==> config.mk <==
export PLATFORM = asap7
export DESIGN_NAME = gpio_irq_ctrl_flat
export DESIGN_NICKNAME = d
export VERILOG_FILES = /design/src/rtl/gpio_irq_ctrl_pkg.sv /design/src/rtl/gpio_irq_ctrl_if.sv /design/src/rtl/gpio_irq_ctrl_sync.sv /design/src/rtl/gpio_irq_ctrl.sv /design/src/flat_wrapper.sv
export SDC_FILE = /design/constraint.sdc
export NUM_CORES = 1
export LEC_CHECK = 0
export BUFFER_PORTS_ARGS = -buffer_cell BUFx2_ASAP7_75t_R
export CORE_MARGIN = 1
export CORE_UTILIZATION = 58
export CORNER = WC
export CTS_CLUSTER_DIAMETER = 20
export DETAILED_ROUTE_END_ITERATION = 16
export GPL_ROUTABILITY_DRIVEN = 1
export MAX_ROUTING_LAYER = M5
export PLACE_DENSITY = 0.95
export SLEW_MARGIN = 0
export SYNTH_ARGS = -nofsm -noshare
export SYNTH_HDL_FRONTEND = slang
export SYNTH_SLANG_ARGS = --single-unit
==> constraint.sdc <==
# times in ps, capacitances in fF
create_clock -name clk -period 1065 [get_ports clk]
set_clock_uncertainty 10 [all_clocks]
set_input_delay 0 -clock clk [delete_from_list [all_inputs] [get_ports clk]]
set_output_delay 0 -clock clk [all_outputs]
set_load 1 [all_outputs]
==> src/rtl/gpio_irq_ctrl_pkg.sv <==
// Shared register map, interrupt encodings and byte-lane helper for the GPIO
// controller.
package gpio_pkg;

    localparam logic [3:0] GPIO_OUT        = 4'd0;
    localparam logic [3:0] GPIO_DIR        = 4'd1;
    localparam logic [3:0] GPIO_PULLEN     = 4'd2;
    localparam logic [3:0] GPIO_IN         = 4'd3;
    localparam logic [3:0] GPIO_OUT_SET    = 4'd4;
    localparam logic [3:0] GPIO_OUT_CLR    = 4'd5;
    localparam logic [3:0] GPIO_OUT_TGL    = 4'd6;
    localparam logic [3:0] GPIO_IRQ_EN     = 4'd7;
    localparam logic [3:0] GPIO_IRQ_TYPE   = 4'd8;
    localparam logic [3:0] GPIO_IRQ_POL    = 4'd9;
    localparam logic [3:0] GPIO_IRQ_STATUS = 4'd10;
    localparam logic [3:0] GPIO_INFO       = 4'd11;

    localparam logic IRQ_TYPE_LEVEL = 1'b0;
    localparam logic IRQ_TYPE_EDGE  = 1'b1;
    localparam logic IRQ_POL_LOW    = 1'b0;
    localparam logic IRQ_POL_HIGH   = 1'b1;

    // Expand 4 byte enables into a 32-bit bit mask.
    function automatic logic [31:0] sel_mask(input logic [3:0] sel);
        logic [31:0] m;
        for (int i = 0; i < 4; i++) m[i*8 +: 8] = {8{sel[i]}};
        return m;
    endfunction

endpackage

==> src/rtl/gpio_irq_ctrl_if.sv <==
// Wishbone slave bus bundle for the GPIO controller.
interface gpio_irq_ctrl_if;
    logic        wb_cyc_i;
    logic        wb_stb_i;
    logic        wb_we_i;
    logic [31:0] wb_adr_i;
    logic [31:0] wb_dat_i;
    logic [3:0]  wb_sel_i;
    logic [31:0] wb_dat_o;
    logic        wb_ack_o;

    modport master (
        output wb_cyc_i, wb_stb_i, wb_we_i, wb_adr_i, wb_dat_i, wb_sel_i,
        input  wb_dat_o, wb_ack_o
    );

    modport slave (
        input  wb_cyc_i, wb_stb_i, wb_we_i, wb_adr_i, wb_dat_i, wb_sel_i,
        output wb_dat_o, wb_ack_o
    );
endinterface

==> src/rtl/gpio_irq_ctrl_sync.sv <==
// Multi-flop synchroniser for asynchronous pad inputs.
module gpio_sync #(
    parameter int WIDTH  = 8,
    parameter int STAGES = 2
) (
    input  logic             clk,
    input  logic             rst_n,
    input  logic [WIDTH-1:0] d,
    output logic [WIDTH-1:0] q
);

    logic [STAGES-1:0][WIDTH-1:0] stg;

    always_ff @(posedge clk or negedge rst_n) begin
        if (!rst_n) stg <= '0;
        else        stg <= {stg[STAGES-2:0], d};
    end

    assign q = stg[STAGES-1];

endmodule

==> src/rtl/gpio_irq_ctrl.sv <==
// Wishbone GPIO controller: output/direction/pull registers, atomic output ops,
// synchronised inputs and per-pin level/edge interrupts with W1C status.
module gpio_irq_ctrl
    import gpio_pkg::*;
#(
    parameter int                  GPIO_NUM    = 8,
    parameter int                  SYNC_STAGES = 2,
    parameter logic [GPIO_NUM-1:0] DIR_RST     = '0
) (
    input  logic                clk,
    input  logic                rst_n,
    gpio_irq_ctrl_if.slave      wb,
    input  logic [GPIO_NUM-1:0] gpio_in,
    output logic [GPIO_NUM-1:0] gpio_out,
    output logic [GPIO_NUM-1:0] gpio_dir,
    output logic [GPIO_NUM-1:0] gpio_pullen,
    output logic                irq_o
);

    typedef logic [GPIO_NUM-1:0] pins_t;

    pins_t       out_q, dir_q, pul_q, en_q, typ_q, pol_q, st_q, prev_q, sync_q;
    pins_t       bm, wd, w1c, ev;
    logic        hit, wr, ack_q;
    logic [3:0]  idx;
    logic [31:0] rdata, dat_q;
    logic        unused_ok;

    // Holding the strobe after the ack cannot re-trigger while ack is high.
    assign hit = wb.wb_cyc_i & wb.wb_stb_i & ~ack_q;
    assign wr  = hit & wb.wb_we_i;
    assign idx = wb.wb_adr_i[5:2];
    assign bm  = GPIO_NUM'(sel_mask(wb.wb_sel_i));
    assign wd  = GPIO_NUM'(wb.wb_dat_i) & bm;
    assign w1c = (wr && idx == GPIO_IRQ_STATUS) ? wd : '0;

    assign unused_ok = ^{wb.wb_adr_i, wb.wb_dat_i};

    gpio_sync #(.WIDTH(GPIO_NUM), .STAGES(SYNC_STAGES)) u_sync (
        .clk   (clk),
        .rst_n (rst_n),
        .d     (gpio_in),
        .q     (sync_q)
    );

    always_comb begin
        ev = '0;
        for (int i = 0; i < GPIO_NUM; i++) begin
            if (typ_q[i] == IRQ_TYPE_EDGE)
                ev[i] = (pol_q[i] == IRQ_POL_HIGH) ? (sync_q[i] & ~prev_q[i])
                                                   : (~sync_q[i] & prev_q[i]);
            else
                ev[i] = (pol_q[i] == IRQ_POL_HIGH) ? sync_q[i] : ~sync_q[i];
        end
    end

    always_comb begin
        rdata = '0;
        case (idx)
            GPIO_OUT:        rdata = 32'(out_q);
            GPIO_DIR:        rdata = 32'(dir_q);
            GPIO_PULLEN:     rdata = 32'(pul_q);
            GPIO_IN:         rdata = 32'(sync_q);
            GPIO_IRQ_EN:     rdata = 32'(en_q);
            GPIO_IRQ_TYPE:   rdata = 32'(typ_q);
            GPIO_IRQ_POL:    rdata = 32'(pol_q);
            GPIO_IRQ_STATUS: rdata = 32'(st_q);
            GPIO_INFO:       rdata = {20'd0, 4'(SYNC_STAGES), 2'd0, 6'(GPIO_NUM)};
            default:         rdata = '0;
        endcase
    end

    always_ff @(posedge clk or negedge rst_n) begin
        if (!rst_n) begin
            out_q  <= '0;
            dir_q  <= DIR_RST;
            pul_q  <= '0;
            en_q   <= '0;
            typ_q  <= '0;
            pol_q  <= '0;
            st_q   <= '0;
            prev_q <= '0;
            ack_q  <= 1'b0;
            dat_q  <= '0;
        end else begin
            ack_q  <= hit;
            dat_q  <= (hit && !wb.wb_we_i) ? rdata : '0;
            prev_q <= sync_q;
            // A new event beats a simultaneous clear of the same bit.
            st_q   <= (st_q & ~w1c) | (ev & en_q);
            if (wr) begin
                case (idx)
                    GPIO_OUT:      out_q <= (out_q & ~bm) | wd;
                    GPIO_DIR:      dir_q <= (dir_q & ~bm) | wd;
                    GPIO_PULLEN:   pul_q <= (pul_q & ~bm) | wd;
                    GPIO_OUT_SET:  out_q <= out_q | wd;
                    GPIO_OUT_CLR:  out_q <= out_q & ~wd;
                    GPIO_OUT_TGL:  out_q <= out_q ^ wd;
                    GPIO_IRQ_EN:   en_q  <= (en_q & ~bm) | wd;
                    GPIO_IRQ_TYPE: typ_q <= (typ_q & ~bm) | wd;
                    GPIO_IRQ_POL:  pol_q <= (pol_q & ~bm) | wd;
                    default: ;
                endcase
            end
        end
    end

    assign gpio_out    = out_q;
    assign gpio_dir    = dir_q;
    assign gpio_pullen = pul_q;
    assign irq_o       = |st_q;
    assign wb.wb_ack_o = ack_q;
    assign wb.wb_dat_o = dat_q;

endmodule
==> src/flat_wrapper.sv <==
// flat-port wrapper written by rule: the top's interface ports become plain ports
module gpio_irq_ctrl_flat import gpio_pkg::*;
#(
    parameter int                  GPIO_NUM    = 8,
    parameter int                  SYNC_STAGES = 2,
    parameter logic [GPIO_NUM-1:0] DIR_RST     = '0
)
  (clk, rst_n, gpio_in, gpio_out, gpio_dir, gpio_pullen, irq_o, wb_wb_cyc_i, wb_wb_stb_i, wb_wb_we_i, wb_wb_adr_i, wb_wb_dat_i, wb_wb_sel_i, wb_wb_dat_o, wb_wb_ack_o);
  gpio_irq_ctrl_if wb_i ();
  input  logic clk;
  input  logic rst_n;
  input  logic [GPIO_NUM-1:0] gpio_in;
  output logic [GPIO_NUM-1:0] gpio_out;
  output logic [GPIO_NUM-1:0] gpio_dir;
  output logic [GPIO_NUM-1:0] gpio_pullen;
  output logic irq_o;
  input wire logic [$bits(wb_i.wb_cyc_i)-1:0] wb_wb_cyc_i;
  input wire logic [$bits(wb_i.wb_stb_i)-1:0] wb_wb_stb_i;
  input wire logic [$bits(wb_i.wb_we_i)-1:0] wb_wb_we_i;
  input wire logic [$bits(wb_i.wb_adr_i)-1:0] wb_wb_adr_i;
  input wire logic [$bits(wb_i.wb_dat_i)-1:0] wb_wb_dat_i;
  input wire logic [$bits(wb_i.wb_sel_i)-1:0] wb_wb_sel_i;
  output wire logic [$bits(wb_i.wb_dat_o)-1:0] wb_wb_dat_o;
  output wire logic [$bits(wb_i.wb_ack_o)-1:0] wb_wb_ack_o;
  assign wb_i.wb_cyc_i = wb_wb_cyc_i;
  assign wb_i.wb_stb_i = wb_wb_stb_i;
  assign wb_i.wb_we_i = wb_wb_we_i;
  assign wb_i.wb_adr_i = wb_wb_adr_i;
  assign wb_i.wb_dat_i = wb_wb_dat_i;
  assign wb_i.wb_sel_i = wb_wb_sel_i;
  assign wb_wb_dat_o = wb_i.wb_dat_o;
  assign wb_wb_ack_o = wb_i.wb_ack_o;
  gpio_irq_ctrl #(.GPIO_NUM(GPIO_NUM), .SYNC_STAGES(SYNC_STAGES), .DIR_RST(DIR_RST)) u_core (.clk(clk), .rst_n(rst_n), .wb(wb_i), .gpio_in(gpio_in), .gpio_out(gpio_out), .gpio_dir(gpio_dir), .gpio_pullen(gpio_pullen), .irq_o(irq_o));
endmodule
==> asap7_excerpts/config.mk <==
# From asap7/config.mk (excerpt)
# The design's config.mk overrides what is set with ?=.
export DONT_USE_CELLS          = *x1p*_ASAP7* *xp*_ASAP7*
export DONT_USE_CELLS          += SDF* ICG*
export PLACE_DENSITY ?= 0.60
export MIN_ROUTING_LAYER       ?= M2
export MIN_CLK_ROUTING_LAYER   ?= M4
export MAX_ROUTING_LAYER       ?= M7
==> asap7_excerpts/tech.lef <==
# From asap7/lef/asap7_tech_1x_201209.lef (excerpt)
LAYER M2
  TYPE ROUTING ;
  DIRECTION HORIZONTAL ;
  WIDTH 0.018 ;
  PITCH 0.045 0.036 ;
END M2
LAYER M3
  TYPE ROUTING ;
  DIRECTION VERTICAL ;
  PITCH 0.036 ;
  WIDTH 0.018 ;
END M3
LAYER M4
  TYPE ROUTING ;
  DIRECTION HORIZONTAL ;
  PITCH 0.048 ;
  WIDTH 0.024 ;
END M4
LAYER M5
  TYPE ROUTING ;
  DIRECTION VERTICAL ;
  PITCH 0.048 ;
  WIDTH 0.024 ;
END M5
LAYER M6
  TYPE ROUTING ;
  DIRECTION HORIZONTAL ;
  PITCH 0.064 ;
  WIDTH 0.032 ;
END M6
LAYER M7
  TYPE ROUTING ;
  DIRECTION VERTICAL ;
  PITCH 0.064 ;
  WIDTH 0.032 ;
  TYPE ROUTING ;
  DIRECTION VERTICAL ;
END M7
# From asap7/lef/asap7sc7p5t_28_R_1x_220121a.lef (excerpt)
SITE asap7sc7p5t
  CLASS CORE ;
  SIZE 0.054 BY 0.270 ;
END asap7sc7p5t
==> asap7_excerpts/setRC.tcl <==
# From asap7/setRC.tcl (excerpt)
# kohm/um and fF/um, for estimates until the routed wires are extracted.
set_layer_rc -layer M2 -resistance 4.62311E-02 -capacitance 1.84542E-01
set_layer_rc -layer M3 -resistance 3.63251E-02 -capacitance 1.53955E-01
set_layer_rc -layer M4 -resistance 2.03083E-02 -capacitance 1.89434E-01
set_layer_rc -layer M5 -resistance 1.93005E-02 -capacitance 1.71593E-01
set_layer_rc -layer M6 -resistance 1.18619E-02 -capacitance 1.76146E-01
set_layer_rc -layer M7 -resistance 1.25311E-02 -capacitance 1.47030E-01
set_wire_rc -signal -resistance 3.23151E-02 -capacitance 1.73323E-01
set_wire_rc -clock -resistance 5.13971E-02 -capacitance 1.44549E-01
==> asap7_excerpts/cells.lib <==
/* Parts of the Liberty data used for synthesis and timing (excerpt, values as in the source). It
   holds, for a selection of cell families, the type with the most instances after synthesis (run
   1). Some cells of the worst setup path after synthesis (run 1) are included. Some of that path's
   arcs have their delay table, in full. Further tables are examples, with their first few index
   points only. All files have the units and conditions of the first. Other cells, attributes and
   tables are omitted. */
/* asap7/lib/NLDM/asap7sc7p5t_AO_RVT_SS_nldm_211120.lib.gz */
library (asap7sc7p5t_AO_RVT_SS_nldm_211120) {
  delay_model : table_lookup;
  capacitive_load_unit (1,ff);
  leakage_power_unit : "1pW";
  time_unit : "1ps";
  voltage_unit : "1V";
  input_threshold_pct_fall : 50;
  input_threshold_pct_rise : 50;
  nom_temperature : 100;
  nom_voltage : 0.63;
  output_threshold_pct_fall : 50;
  output_threshold_pct_rise : 50;
  slew_lower_threshold_pct_fall : 10;
  slew_lower_threshold_pct_rise : 10;
  slew_upper_threshold_pct_fall : 90;
  slew_upper_threshold_pct_rise : 90;
  operating_conditions (PVT_0P63V_100C) {
    process : 1;
    temperature : 100;
    voltage : 0.63;
  }
  cell (AO21x1_ASAP7_75t_R) {
    area : 0.08748;
    leakage_power () {
      value : 1595.57;
    }
    pin (Y) {
      direction : output;
      function : "(A1 * A2) + (B)";
    }
    pin (A1) {
      direction : input;
      capacitance : 0.514506;
    }
    pin (A2) {
      direction : input;
      capacitance : 0.528252;
    }
    pin (B) {
      direction : input;
      capacitance : 0.529141;
    }
  }
}
/* asap7/lib/NLDM/asap7sc7p5t_INVBUF_RVT_SS_nldm_220122.lib.gz */
library (asap7sc7p5t_INVBUF_RVT_SS_nldm_211120) {
  lu_table_template (delay_template_7x7_x1) {
    variable_1 : input_net_transition;
    variable_2 : total_output_net_capacitance;
  }
  cell (BUFx6f_ASAP7_75t_R) {
    area : 0.1458;
    pin (Y) {
      direction : output;
      function : "A";
      timing () {
        related_pin : "A";
        timing_sense : positive_unate;
        timing_type : combinational;
        cell_fall (delay_template_7x7_x1) {
          index_1 ("5, 10, 20, 40, 80, 160, 320");
          index_2 ("2.88, 5.76, 11.52, 23.04, 46.08, 92.16, 184.32");
          values ( \
            "23.4347, 26.8166, 32.4494, 42.4492, 61.4884, 99.0754, 174.014", \
            "25.3251, 28.6431, 34.2268, 44.2316, 63.2571, 100.827, 175.808", \
            "28.8082, 32.1925, 37.8381, 47.8333, 66.8814, 104.484, 179.415", \
            "35.6888, 39.0962, 44.7122, 54.6717, 73.7153, 111.175, 186.126", \
            "45.8207, 49.4843, 55.4354, 65.6246, 84.6795, 122.125, 197.015", \
            "59.1864, 63.2342, 69.599, 80.1976, 99.4632, 136.81, 211.456", \
            "76.2117, 80.7925, 87.8708, 99.0524, 118.571, 156.154, 230.7" \
          );
        }
      }
    }
    pin (A) {
      direction : input;
      capacitance : 1.11924;
    }
  }
  cell (INVx1_ASAP7_75t_R) {
    area : 0.04374;
    leakage_power () {
      value : 707.158;
    }
    pin (Y) {
      direction : output;
      function : "!A";
    }
    pin (A) {
      direction : input;
      capacitance : 0.578766;
    }
  }
}
/* asap7/lib/NLDM/asap7sc7p5t_SEQ_RVT_SS_nldm_220123.lib */
library (asap7sc7p5t_SEQ_RVT_SS_nldm_220123) {
  lu_table_template (delay_template_7x7) {
    variable_1 : input_net_transition;
    variable_2 : total_output_net_capacitance;
  }
  power_lut_template (passive_power_template_7x1) {
    variable_1 : input_transition_time;
  }
  cell (DFFASRHQNx1_ASAP7_75t_R) {
    area : 0.37908;
    leakage_power () {
      value : 4004.39;
    }
    pin (QN) {
      direction : output;
      function : "IQN";
      timing () {
        related_pin : "CLK";
        timing_sense : non_unate;
        timing_type : rising_edge;
        cell_rise (delay_template_7x7) {
          index_1 ("5, 10, 20, 40, 80, 160, 320");
          index_2 ("0.72, 1.44, 2.88, 5.76, 11.52, 23.04, 46.08");
          values ( \
            "75.4111, 83.5419, 97.0244, 119.339, 158.132, 232.379, 380.235", \
            "77.2531, 85.3986, 98.8772, 121.191, 159.987, 234.236, 382.081", \
            "80.9714, 89.1247, 102.605, 124.919, 163.711, 237.961, 385.814", \
            "87.9139, 96.0466, 109.524, 131.846, 170.7, 245.036, 392.446", \
            "98.813, 106.946, 120.426, 142.748, 181.592, 255.913, 403.476", \
            "114.235, 122.371, 135.837, 158.144, 196.988, 271.286, 418.959", \
            "135.732, 143.872, 157.338, 179.663, 218.5, 292.651, 440.443" \
          );
        }
      }
    }
    pin (CLK) {
      direction : input;
      capacitance : 0.433982;
      internal_power () {
        when : "(!D * !RESETN * !SETN * !QN)";
        rise_power (passive_power_template_7x1) {
          index_1 ("5, 10");
          values ( \
            "0.212268, 0.210696" \
          );
        }
      }
    }
    pin (D) {
      direction : input;
      capacitance : 0.527811;
    }
    pin (RESETN) {
      direction : input;
      capacitance : 0.704025;
    }
    pin (SETN) {
      direction : input;
      capacitance : 1.02641;
    }
    ff (IQN,IQNN) {
      clear : "!SETN";
      clocked_on : "CLK";
      next_state : "!D";
      preset : "!RESETN";
    }
  }
}
/* asap7/lib/NLDM/asap7sc7p5t_SIMPLE_RVT_SS_nldm_211120.lib.gz */
library (asap7sc7p5t_SIMPLE_RVT_SS_nldm_211120) {
  lu_table_template (delay_template_7x7_x1) {
    variable_1 : input_net_transition;
    variable_2 : total_output_net_capacitance;
  }
  cell (NAND2x1_ASAP7_75t_R) {
    area : 0.08748;
    leakage_power () {
      value : 1019.9;
    }
    pin (Y) {
      direction : output;
      function : "(!A) + (!B)";
    }
    pin (A) {
      direction : input;
      capacitance : 0.924899;
    }
    pin (B) {
      direction : input;
      capacitance : 0.924444;
    }
  }
  cell (OR2x2_ASAP7_75t_R) {
    area : 0.08748;
    pin (Y) {
      direction : output;
      function : "(A) + (B)";
      timing () {
        related_pin : "B";
        timing_sense : positive_unate;
        timing_type : combinational;
        cell_fall (delay_template_7x7_x1) {
          index_1 ("5, 10, 20, 40, 80, 160, 320");
          index_2 ("1.44, 2.88, 5.76, 11.52, 23.04, 46.08, 92.16");
          values ( \
            "34.7275, 39.9326, 48.5445, 63.5951, 92.0088, 148.013, 259.644", \
            "35.9717, 41.1937, 49.8034, 64.8681, 93.2879, 149.302, 260.933", \
            "38.7949, 44.0292, 52.6406, 67.7275, 96.1593, 152.161, 263.814", \
            "45.0362, 50.2291, 58.7949, 73.7992, 102.232, 158.231, 269.898", \
            "54.9314, 60.3567, 69.2034, 84.3822, 112.741, 168.696, 280.325", \
            "68.0099, 73.7412, 82.8681, 98.4139, 127.151, 182.829, 294.345", \
            "84.452, 90.7767, 100.509, 116.217, 145.016, 201.208, 313.146" \
          );
        }
      }
    }
    pin (A) {
      direction : input;
      capacitance : 0.473034;
    }
    pin (B) {
      direction : input;
      capacitance : 0.486821;
    }
  }
}
# After elaboration in Yosys (flattened, before gate mapping)
# Cells that the tools add are included.
[op_classes]
eq_ne = 11
n_reduce_logical = 12
mux = 28
n_bitwise = 58
[ops]
columns = ["op", "count"]
rows = [
  ["$pmux W10 S9", 1],
  ["$and A8 B8 Y8", 10],
  ["$or A8 B8 Y8", 8],
  ["$pmux W8 S4", 1],
  ["$mux W1", 24],
  ["$not A8 Y8", 3],
  ["$and A1 B1 Y1", 19],
  ["$not A1 Y1", 17],
  ["$eq A4 B3 Y1 const B", 4],
  ["$eq A4 B4 Y1 const B", 4],
  ["$reduce_and A2 Y1", 6],
  ["$mux W10", 1],
  ["$eq A4 B2 Y1 const B", 2],
  ["$mux W8", 1],
  ["$reduce_or A8 Y1", 1],
  ["$xor A8 B8 Y8", 1],
  ["$eq A4 B1 Y1 const B", 1],
  ["$logic_not A4 Y1", 1],
  ["$reduce_bool A4 Y1", 1],
  ["$logic_and A1 B1 Y1", 2],
  ["$logic_not A1 Y1", 1],
]
[totals]
elab_cells = 121
regBits = 113
input_bits = 81

# Depth between registers and ports, before layout
# Gate-level depths: netlist (run 1).
[logic_depth]
depth_word = 8
depth_mapped = 9

# By module
# From an unflattened synthesis (run 1), not the netlist that was laid out.
[hier_totals]
hier_cells = 496
hier_area_um2 = 72.536
[modules_own_cells]
columns = ["mod", "instances", "cells_per_inst", "seq_area_each_um2", "area_each_um2"]
rows = [
  ["gpio_irq_ctrl", 1, 455, 28.052, 64.677],
  ["gpio_sync", 1, 41, 6.065, 7.859],
]

# Worst setup path after synthesis (run 1)
# OpenSTA, ideal clock, no wires.
[synth_timing]
path_type = "register to register"
from = "reg u_core.ack_q, in the netlist u_core.wb.wb_ack_o"
to = "reg u_core.typ_q[5]"
setup_slack_ps = 681.9
t_arrival_ps = 339.1
required_ps = 1021.0
setup_time_ps = 34.0
stages_incl_launch_ff = 9
cell_sequence = "DFFASRHQNx1 -> AND3x1 -> BUFx3 -> NAND3x2 -> OR2x2 -> BUFx6f -> BUFx6f -> NAND2x1 -> OA21x2"
[synth_via]
elab_chain_cells = 4
[synth_lines]
columns = ["element", "line", "rtl"]
rows = [
  ["start: declaration", "gpio_irq_ctrl.sv:24", "logic hit, wr, ack_q;"],
  ["start signal: assignment", "gpio_irq_ctrl.sv:86", "ack_q <= hit;"],
  ["$not A1 Y1", "gpio_irq_ctrl.sv:30", "assign hit = wb.wb_cyc_i & wb.wb_stb_i & ~ack_q;"],
  ["$and A1 B1 Y1", "gpio_irq_ctrl.sv:30", ""],
  ["named net u_core.hit", "gpio_irq_ctrl.sv:24", ""],
  ["$and A1 B1 Y1", "gpio_irq_ctrl.sv:31", "assign wr = hit & wb.wb_we_i;"],
  ["$reduce_and A2 Y1 (no source line)", "n/a", ""],
  ["end signal: assignment", "gpio_irq_ctrl.sv:100", "GPIO_IRQ_TYPE: typ_q <= (typ_q & ~bm) | wd;"],
  ["end: declaration", "gpio_irq_ctrl.sv:22", "pins_t out_q, dir_q, pul_q, en_q, typ_q, pol_q, st_q, prev_q, sync_q;"],
]
# The timed path passes the listed nets, and every way through them passes these cells.
# A chain may end at the register's enable or synchronous reset.

# Worst setup path in the final report (run 1)
[layout_timing]
from = "reg u_core.ack_q, in the netlist u_core.wb.wb_ack_o"
to = "reg u_core.pul_q[6], in the netlist u_core.gpio_pullen[6]"
[layout_via]
elab_chain_cells = 4
[layout_lines]
columns = ["element", "line", "rtl"]
rows = [
  ["$not A1 Y1", "gpio_irq_ctrl.sv:30", ""],
  ["$and A1 B1 Y1", "gpio_irq_ctrl.sv:30", ""],
  ["$and A1 B1 Y1", "gpio_irq_ctrl.sv:31", ""],
  ["$reduce_and A2 Y1 (no source line)", "n/a", ""],
  ["end signal: assignment", "gpio_irq_ctrl.sv:95", "GPIO_PULLEN: pul_q <= (pul_q & ~bm) | wd;"],
  ["end: declaration", "gpio_irq_ctrl.sv:22", ""],
]
# No other way between the ends.

# Use of the excerpt's cells after synthesis (run 1)
[synth_cells_by_type]
columns = ["cell", "count", "area_um2"]
rows = [
  ["DFFASRHQNx1", 90, 34.117],
  ["INVx1", 70, 3.062],
  ["NAND2x1", 41, 3.587],
  ["AO21x1", 40, 3.499],
  ["BUFx6f", 11, 1.604],
  ["OR2x2", 3, 0.262],
  ["types not in the excerpt (24)", 199, 21.185],
  ["all cells", 454, 67.316],
]

# Cell delays on the worst setup path before layout (run 1)
# OpenSTA, ideal clock, no wires.
[synth_path_start]
path_type = "register to register"
launch_clock_arrival_ps = 0.0
[synth_arcs]
columns = ["cell", "pins", "edges", "input_slew_ps", "load_fF", "arc_delay_ps", "t_out_ps"]
rows = [
  ["DFFASRHQNx1", "CLK to QN", "rise to rise", 0.0, 1.09, 77.7, 77.7],
  ["AND3x1", "C to Y", "rise to rise", 35.9, 0.59, 39.4, 117.1],
  ["BUFx3", "A to Y", "rise to rise", 18.6, 4.11, 33.2, 150.3],
  ["NAND3x2", "C to Y", "rise to fall", 25.8, 7.20, 30.7, 181.0],
  ["OR2x2", "B to Y", "fall to fall", 41.5, 1.12, 44.2, 225.3],
  ["BUFx6f", "A to Y", "fall to fall", 16.4, 6.66, 31.8, 257.0],
  ["BUFx6f", "A to Y", "fall to fall", 18.5, 6.19, 32.1, 289.1],
  ["NAND2x1", "B to Y", "fall to rise", 17.7, 0.53, 15.5, 304.6],
  ["OA21x2", "B to Y", "rise to rise", 31.7, 0.53, 34.5, 339.1],
]
[synth_capture]
t_arrival_ps = 339.1
required_ps = 1021.0
setup_slack_ps = 681.9

==> results of run 1 <==
[power groups by stage]
stage / logic [W] / registers (W) / clock network (W)
finish: 0.0000328 / 0.0000783 / 0.0000483
global route: 0.0000345 / 0.0000787 / 0.0000509
CTS: 0.0000324 / 0.0000782 / 0.0000480
detailed placement: 0.0000275 / 0.0000801 / 0
global placement: 0.0000270 / 0.0000799 / 0
floorplan: 0.0000220 / 0.0000791 / 0
[layout make-up]
cell class / count / area (µm²) / area share
clock buffers: 13 / 1.575 / 0.01924
clock inverters: 3 / 0.2333 / 0.002851
inverters: 73 / 3.281 / 0.04009
multi-input cells: 237 / 24.42 / 0.2984
flip-flops and latches: 90 / 34.12 / 0.4169
well taps: 78 / 2.274 / 0.02779
tie cells: 113 / 4.943 / 0.06040
repair buffers: 149 / 10.99 / 0.1343
[worst reg2reg max path, stage delays in order (launching register included)]
cell and delay [ps]:
DFFASRHQNx1 101, AND3x1 54, NAND3x2 60, NOR2x2 73, NOR2x1 33, AO21x1 31, BUFx2 27
[through the flow]
stage	setup WS, ps	instances	total power (W)	utilization	cell area (µm²)
floorplan	681.9	565	0.0001011	-	72.17
global placement	670.5	652	0.0001069	0.6497	73.51
detailed placement	663.1	652	0.0001077	0.6497	73.51
CTS	656.2	756	0.0001586	0.7232	81.84
global route	634.5	756	0.0001640	0.7232	81.84
finish	648.8	756	0.0001594	0.7232	81.84
[kinds of logic (layout without fill, tap and decap cells)]
| kind of cell | after synthesis | after routing | synth area share |
|---|---|---|---|
| AND/OR/NAND/NOR | 120 | 120 | 0.1687 |
| buffers and inverters | 125 | 238 | 0.1291 |
| other | 2 | 113 | 0.001300 |
| AO/OA/AOI/OAI | 115 | 115 | 0.1895 |
| adder cells (fa/ha/maj) | 1 | 1 | 0.001949 |
| flip-flops | 90 | 90 | 0.5068 |
| XOR/XNOR | 1 | 1 | 0.002599 |
[routing by layer]
layer / wire (µm) / GRT usage / vias up
M1: - / - / 1783
M2: 417 / 0.2227 / 2676
M3: 760 / 0.2375 / 400
M4: 191 / 0.04226 / 57
M5: 46 / 0.02659 / 0
M6: 0 / - / 0
M7: 0 / - / -
[path summary, 6_finish.rpt]
check,startpoint,endpoint,slack (ps),cells after the start
min reg2reg,u_core.u_sync.stg[5],u_core.u_sync.q[5],57,1
max in group asynchronous,rst_n,u_core.gpio_out[1],952,5
max reg2reg,u_core.wb.wb_ack_o,u_core.gpio_pullen[6],649,6
max,u_core.wb.wb_ack_o,u_core.gpio_pullen[6],649,6
min,rst_n,u_core.u_sync.stg[3],1,5
min in group clk,wb_wb_sel_i[0],u_core.gpio_out[5],6,3
[placed cells by master, fill, tap and decap left out, drive strengths merged]
cell type  synthesis  final
AND2              15     15
AND3               1      1
AND4               3      3
AND5               2      2
AO21              40     40
AO32               8      8
BUF               52    162
DFFASRHQN         90     90
INV               73     76
MAJ                1      1
NAND2             41     41
NAND3              1      1
NOR2              28     28
OA21              27     27
OA211              9      9
OAI22             31     31
OR2                4      4
OR3               13     13
OR4               12     12
TIEHI              1     90
TIELO              1     23
XNOR2              1      1
==> metrics.md, run 1 <==
| Metric | Value |
|---|---|
| Fraction of registers with async set or reset after synthesis | 1.000 |
| 1st-iter DRT viols | 112 |
| Netlist Area Pre-Place | roughly 67 µm² |
| Clk buf depth | 2 |
| Cell Chain, Critical Path | AND3x1 > NAND3x2 > NOR2x2 > NOR2x1 > AO21x1 > BUFx2 |
| Commonest cells in the netlist | DFFASRHQNx1 (90), INVx1 (70), NAND2x1 (41) |
| Crit Path Class | reg -> reg |
| Switching fraction of total power | 0.3021 |
| Startpoint Class | register |
| Power Dens Cells | 1947 nW/µm² |
| Share of cells above drive strength 1 | 0.3363 |
| PortBufs | 60 |
| Req. time, crit path | 1125 ps |
| Core ar. | approximately 110 µm² |
| DIE AREA | 163.2 µm² |
| Main flop type after synthesis | DFFASRHQNx1 |
| Tcrit/Tclk final | 0.3908 |
| FILL cells | 523 |
| Status | finished clean |
| H-tree depth | 3 |
| Die height | approximately 13 µm |
| Initial Utilization | 0.5949 |
| Total negative slack | 0 ps |
| Post-synthesis cell type count | 30 |
| Max Clock Freq | between 2000 and 2500 MHz |
| Max FFs per register | 9 |
| Routability congestion estimate | 0.6233 |
| Slowest stage cell on the critical path | DFFASRHQNx1 |
| Sink Count | 90 |
| DR WL/cell | ~1.9 µm |
| Max FO, Critical Path | 16 |
| TritonCTS clock tree | done |
| DIE WIDTH | 12.77 µm |
| Worst Tran Pin Value | 216.0 ps |
| Most common cell in the synthesized netlist | DFFASRHQNx1 |
| Fin. Hold Viols | 0 |
| RSZ-0062 raised after global routing | false |
| Yosys warning total | 1 |
| Fin. max-slew vios | 0 |
| Residual DRC | 0 |
| Family with the most delay on the worst path | simple AND/OR/NAND/NOR gates |
| CP bufs+invs | 1 |
| Pint | 0.0001104 W |
| Largest net degree at the start of global routing | 59 |
| Initial DRT Pass Iterations | 4 |
| Total GRT Usage | 0.1414 |
| Number of global-route vias before repair | 4550 |
| Final min period | 416.2 ps |
| Finish-stage setup viols | 0 |
| Clock share of power | 0.303 |
| Worst EP arrival | 476 ps |
| Fin Hold WS | 1.485 ps |
| Top cell type's share of synthesized area | 0.5068 |
| Clock-pin slew on the worst setup and hold paths | 41 ps |
| Hold Crit Class | in -> async |
| First-pass GRT wire length | 2253 µm |
| Routed WL | roughly 1400 µm |
| Total global routing overflow | 0 |
| Worst VDD drop | 1.112 mV |
| DP HPWL | 928.3 µm |
| Comb power frac | 0.206 |
| # nets final | 754 |
| Synth area leader | DFFASRHQNx1 |
| Sequential power share | 0.491 |
| Row count | 39 |
| ANT nets after route | 0 |
| Boundary Pins | 139 |
| Leak | 815.8 nW |
| Critical path capture point type | register |
| Mean Syn Cell Area | between 0.1 and 0.15 µm² |
| Max-slew headroom | 0.3249 |
| Worst-Skew Late Latency | 97 ps |
| CTS Hold Bufs | 88 |
| Flops & latches, synth | 90 |
| Antenna diodes | 0 |
| Crit path largest cell delay | 101 ps |
| Gate Count Post-Synth | 454 |
| Vias | about 4900 |
| Post-DR vias/cell | 6.503 |
| Net Sw Power | 0.00004814 W |
| Top cells by area, synth | DFFASRHQNx1 (51%), OAI22x1 (6.7%), NAND2x1 (5.3%) |
| Clock root buffer master | BUFx4 |
| Post-CTS Setup Repair Bufs | 0 |
| Max_cap viols | 0 |
| Area growth syn-to-layout | 21.57% |
| Sequential share of the synthesized area | 0.5068 |
| CTS Buf Count | 9 |
No activity file was read; power rests on OpenSTA's default activity.
==> run 2, diff against run 1 <==
- CORE_UTILIZATION: 58 -> 54
- PLACE_DENSITY: 0.95 -> 0.93
- clock period: 1065 -> 410 ps (I/O delays scaled with it)
==> run 2 against run 1 <==
  * Non-clock buffer count is 14 higher
  * Worst hold slack better by 4.0 ps
  * Sequential share of layout area fell by 0.85 points
  * Highest routed layer unchanged
  * Critical path depth did not move
==> metrics.md, run 2 (same netlist as run 1, synthesis figures left out) <==
| Metric | Value |
|---|---|
| Status | finished clean |
| Sequential standard cell area | 34.12 µm² |
| Total negative slack | 0 ps |
| Reg-to-Reg Start | u_core.wb.wb_ack_o |
| Worst Tran Pin Value | 194.0 ps |
| Number of global-route vias before repair | 4706 |
| Family with the most delay on the worst path | simple AND/OR/NAND/NOR gates |
| Final min period | 391.7 ps |
| Residual DRC | 0 |
| Crit path largest cell delay | roughly 100 ps |
| Tcrit/Tclk final | 0.9553 |
| Clk buf depth | 2 |
| Cell Chain, Critical Path | AND3x2 > NAND3x2 > NOR2x2 > BUFx3 > NOR2x1 > AO21x1 |
| Row count | 41 |
| Fin. Hold Viols | 0 |
| RSZ-0062 raised after global routing | false |
| Max-slew headroom | 0.3936 |
| Die height | 13.17 µm |
| # nets final | roughly 770 |
| 1st-iter DRT viols | between 150 and 200 |
| Max_cap viols | 0 |
| Startpoint Class | register |
| M4 wire length | 196 µm |
| Initial DRT Pass Iterations | 3 |
| DIE WIDTH | 13.17 µm |
| Worst setup path start | u_core.wb.wb_ack_o |
| Total power | 0.0004129 W |
| Routed WL | 1475 µm |
| Total global routing overflow | 0 |
| Worst EP arrival | 449 ps |
| Commonest non-fill, non-tap cell in the layout | BUFx2 |
| TritonCTS clock tree | done |
| DR WL/cell | 1.903 µm |
| Fin. max-slew vios | 0 |
| DP HPWL | 947.8 µm |
| Worst-Skew Late Latency | between 90 and 100 ps |
| Core ar. | between 100 and 150 µm² |
| Slowest stage cell on the critical path | DFFASRHQNx1 |
| M2 Wirelength | 435 µm |
| Finish-stage setup viols | 0 |
| Post-place setup slack | 12.63 ps |
| Largest net degree at the start of global routing | 55 |
| Area growth syn-to-layout | 24.11% |
| Leak | 862.0 nW |
| Max FO, Critical Path | 8 |
| Clock root buffer master | BUFx4 |
| CP bufs+invs | 1 |
| Total GRT Usage | 0.1354 |
| ANT nets after route | 0 |
| Max FFs per register | 9 |
| Initial Utilization | 0.5466 |
| Req. time, crit path | 467 ps |
| Sink Count | 90 |
| Routability congestion estimate | 0.6380 |
| PortBufs | 60 |
| Clock-pin slew on the worst setup and hold paths | 41 ps |
| Post-DR vias/cell | 6.470 |
| H-tree depth | 3 |
| DIE AREA | 173.3 µm² |
| Max Clock Freq | roughly 2600 MHz |
| Vias | between 5000 and 6000 |
| CTS Buf Count | 9 |
| FILL cells | 572 |
| Crit Path Class | reg -> reg |
| Worst VDD drop | 3.074 mV |
| Power Dens Cells | just under 5000 nW/µm² |
| First-pass GRT wire length | 2301 µm |
| Share of cells above drive strength 1 | 0.3506 |
| Hold Crit Class | in -> reg |
| Hold Path Origin | wb_wb_cyc_i |
| Setup ws final | 18.32 ps |
| Antenna diodes | 0 |
| M3 WL post-DR | 790 µm |
| Most frequent cells in the layout | BUFx2 (152), DFFASRHQNx1 (90), TIEHIx1 (90) |
| Area taken by multi-input logic gates | ~25 µm² |
| Critical path capture point type | register |
| Boundary Pins | between 100 and 150 |
run 2: repair_timing:
item                       4_1_cts  5_1_grt
hold buffers                    89        1
setup buffers                    0        5
setup endpoints to repair        0       21
hold endpoints to repair       128        7
run 2: final timing paths:
path	to	cells after the start	slack, ps
min in group asynchronous	u_core.st_q[0]	6	24
worst min-delay path	u_core.wb.wb_ack_o	5	5
worst min register to register	u_core.u_sync.q[7]	1	54
max in group asynchronous	u_core.gpio_pullen[1]	6	309
worst max register to register	u_core.gpio_dir[0]	6	18
worst max-delay path	u_core.gpio_dir[0]	6	18
run 2: final cells by class:
class / instances / area share
clock buffers: 13 / 0.01885
clock inverters: 3 / 0.002792
inverters: 73 / 0.03927
multi-input cells: 238 / 0.2942
flip-flops and latches: 90 / 0.4084
well taps: 82 / 0.02862
tie cells: 113 / 0.05916
repair buffers: 163 / 0.1487
run 2: metrics by stage:
stage	hold slack (ps)	std cells	util	area, µm²
after floorplan	-38.25	565	-	72.17
after global placement	-3.291	663	0.6034	74.30
after detailed placement	-3.109	663	0.6034	74.30
after CTS	1.388	768	0.6716	82.70
after global routing	0.7037	775	0.6784	83.54
final	5.472	775	0.6784	83.54
run 2: per-layer routing:
layer	global-route usage	vias to the layer above	share of wire
M1	-	1814	-
M2	0.2160	2705	0.29
M3	0.2260	429	0.54
M4	0.02839	66	0.13
M5	0.03580	0	0.035
M6	-	0	0
M7	-	-	0
run 2: worst reg2reg max path: cells and delay by family (launching register included):
kind	cells	stage delay [ps]
and+or+nand+nor	4	180
DFF	1	100
AOI/OAI and AO/OA	1	27
buffers and inverters	1	48
run 2: power breakdown:
part / internal [W] / total [W] / switching (W)
clock network: 0.0000577 / 0.000124 / 0.0000668
registers: 0.000186 / 0.000203 / 0.0000174
logic: 0.0000441 / 0.0000852 / 0.0000406
==> run 3, diff against run 2 <==
==> constraint.sdc (replaced) <==
# times in ps, capacitances in fF
create_clock -name clk -period 410 [get_ports clk]
set_clock_uncertainty 10 [all_clocks]
set_input_delay 61.5 -clock clk [delete_from_list [all_inputs] [get_ports clk]]
set_output_delay 61.5 -clock clk [all_outputs]
set_load 1 [all_outputs]
==> run 3 against run 2 <==
  * The run now ends with setup timing unresolved
  * Combinational power is 8.1% lower
  * Clock power is essentially flat
  * Power fell by 2.6%
  * Routed wire length down 3.6%
  * Sequential power is essentially flat
  * Critical path type is now reg -> out
  * Cell count down 5.4%
==> metrics.md, run 3 (same netlist as run 1, synthesis figures left out) <==
| Metric | Value |
|---|---|
| Antenna diodes | 0 |
| Max FFs per register | 9 |
| DP HPWL | approximately 980 µm |
| Clk buf depth | 2 |
| Boundary Pins | 139 |
| Final min period | 431.4 ps |
| DIE WIDTH | 13.17 µm |
| CTS Buf Count | 9 |
| Failing checks | setup timing |
| Post-DR vias/cell | 6.487 |
| FILL cells | between 500 and 600 |
| Finish-stage setup viols | 1 |
| Total GRT Usage | 0.1324 |
| Clock-pin slew on the worst setup and hold paths | 39 ps |
| Fin Hold WS | 15.00 ps |
| TritonCTS clock tree | done |
| DR WL/cell | 1.940 µm |
| Startpoint Class | register |
| Crit path largest cell delay | 98 ps |
| Core ar. | 123.1 µm² |
| Max_cap viols | 0 |
| Initial DRT Pass Iterations | 4 |
| Crit Path Class | reg -> out |
| Worst Tran Pin Value | between 150 and 200 ps |
| Area taken by multi-input logic gates | 24.44 µm² |
| Worst EP arrival | 360 ps |
| Worst-Skew Late Latency | 96 ps |
| Pint | between 0.0002 and 0.0003 W |
| DP Area | 75.03 µm² |
| Tcrit/Tclk final | 1.052 |
| ANT nets after route | 0 |
| # nets final | 727 |
| Net Sw Power | 0.0001238 W |
| Vias | 4755 |
| Slowest stage cell on the critical path | DFFASRHQNx1 |
| Initial Utilization | 0.5466 |
| Fin. max-slew vios | 0 |
| Routability congestion estimate | between 0.6 and 0.7 |
| Fin. Hold Viols | 0 |
| Max Clock Freq | about 2300 MHz |
| Clock root buffer master | BUFx4 |
| Commonest non-fill, non-tap cell in the layout | BUFx2 |
| Total negative slack | -21.41 ps |
| Comb power frac | 0.195 |
| Setup ws final | -21.41 ps |
| Sink Count | 90 |
| Power Dens Cells | 5028 nW/µm² |
| Number of global-route vias before repair | approximately 4500 |
| Leak | 803.9 nW |
| Hold Crit Class | in -> reg |
| Area growth syn-to-layout | 18.82% |
| Die height | 13.17 µm |
| 1st-iter DRT viols | a little over 100 |
| Switching fraction of total power | 0.3079 |
| Largest net degree at the start of global routing | 42 |
| First-pass GRT wire length | 2239 µm |
| Routed WL | 1422 µm |
| Design area | 79.99 µm² |
| Row count | 41 |
| Req. time, crit path | between 300 and 400 ps |
| Most frequent cells in the layout | BUFx2 (119), DFFASRHQNx1 (90), TIEHIx1 (90) |
| Share of cells above drive strength 1 | 0.3103 |
| Clock share of power | 0.301 |
| Cell Chain, Critical Path | AND4x1 > AND5x1 > INVx1 > BUFx3 |
| Total global routing overflow | 0 |
| PortBufs | 60 |
| Max FO, Critical Path | 2 |
| Status | complete, but fails checks |
| DIE AREA | 173.3 µm² |
| Worst VDD drop | 2.664 mV |
| Sequential standard cell area | 34.12 µm² |
| Residual DRC | 0 |
| Sequential power share | 0.505 |
| RSZ-0062 raised after global routing | true |
| Critical path capture point type | output port |
| Total power | 0.0004022 W |
| Max-slew headroom | 0.5140 |
| H-tree depth | 3 |
run 3: cell types whose count changed in the layout (fill, tap and decap cells not counted), moves of 2 or more:
cell,delta
BUFx2,-33
BUFx3,-3
BUFx6f,-2
BUFx8,-2
OR2x2,+2
OR2x4,-2
run 3: path summary, 6_finish.rpt:
kind / slack [ps] / from / cells past startpoint / to
min: 15 / wb_wb_cyc_i / 3 / u_core.wb.wb_ack_o
min in group asynchronous: 24 / rst_n / 3 / u_core.u_sync.q[6]
max: -21 / u_core.st_q[2] / 4 / irq_o
min reg2reg: 56 / u_core.u_sync.stg[3] / 1 / u_core.u_sync.q[3]
max reg2reg: 18 / u_core.wb.wb_ack_o / 6 / u_core.pol_q[3]
max in group asynchronous: 234 / rst_n / 4 / u_core.en_q[1]
run 3: layer usage:
| metal | vias to the layer above | GRT usage | routed length [µm] |
|---|---|---|---|
| M3 | 417 | 0.2136 | 746 |
| M1 | 1729 | - | - |
| M7 | - | - | 0 |
| M6 | 0 | - | 0 |
| M2 | 2540 | 0.2097 | 434 |
| M5 | 0 | 0.04169 | 62 |
| M4 | 69 | 0.03225 | 179 |
run 3: layout make-up:
class                   count  area share
tie cells                 113     0.06179
clock buffers              13     0.01841
well taps                  82     0.02989
repair buffers            122      0.1137
inverters                  73     0.04101
multi-input cells         237      0.3055
flip-flops and latches     90      0.4265
clock inverters             3    0.003099
run 3: timing repair:
| action | 4_1_cts | 5_1_grt |
|---|---|---|
| hold endpoints to repair | 74 | 39 |
| pin swaps | 1 | 0 |
| hold buffers | 32 | 5 |
| setup buffers | 4 | 3 |
| resized for setup | 1 | 1 |
| endpoints found under the setup margin | 1 | 9 |
run 3: power groups by stage:
stage / clock (W) / combinational [W] / sequential, W
2_1_floorplan: 0 / 0.0000562 / 0.000205
3_3_place_gp: 0 / 0.0000710 / 0.000207
3_5_place_dp: 0 / 0.0000723 / 0.000208
4_1_cts: 0.000122 / 0.0000767 / 0.000203
5_1_grt: 0.000128 / 0.0000827 / 0.000204
6_report: 0.000121 / 0.0000783 / 0.000203
run 3: through the flow:
stage	instances	setup WS [ps]	utilization
floorplan	565	20.87	-
global placement	673	9.444	0.6093
detailed placement	673	6.831	0.6093
CTS	725	-15.98	0.6447
global route	733	-30.31	0.6495
finish	733	-21.41	0.6495
run 3: critical path, delay by kind of cell, from the launching register on:
kind	cells	cell delay, ps
AND/OR/NAND/NOR	2	122
flip-flops	1	98
buffers and inverters	2	44
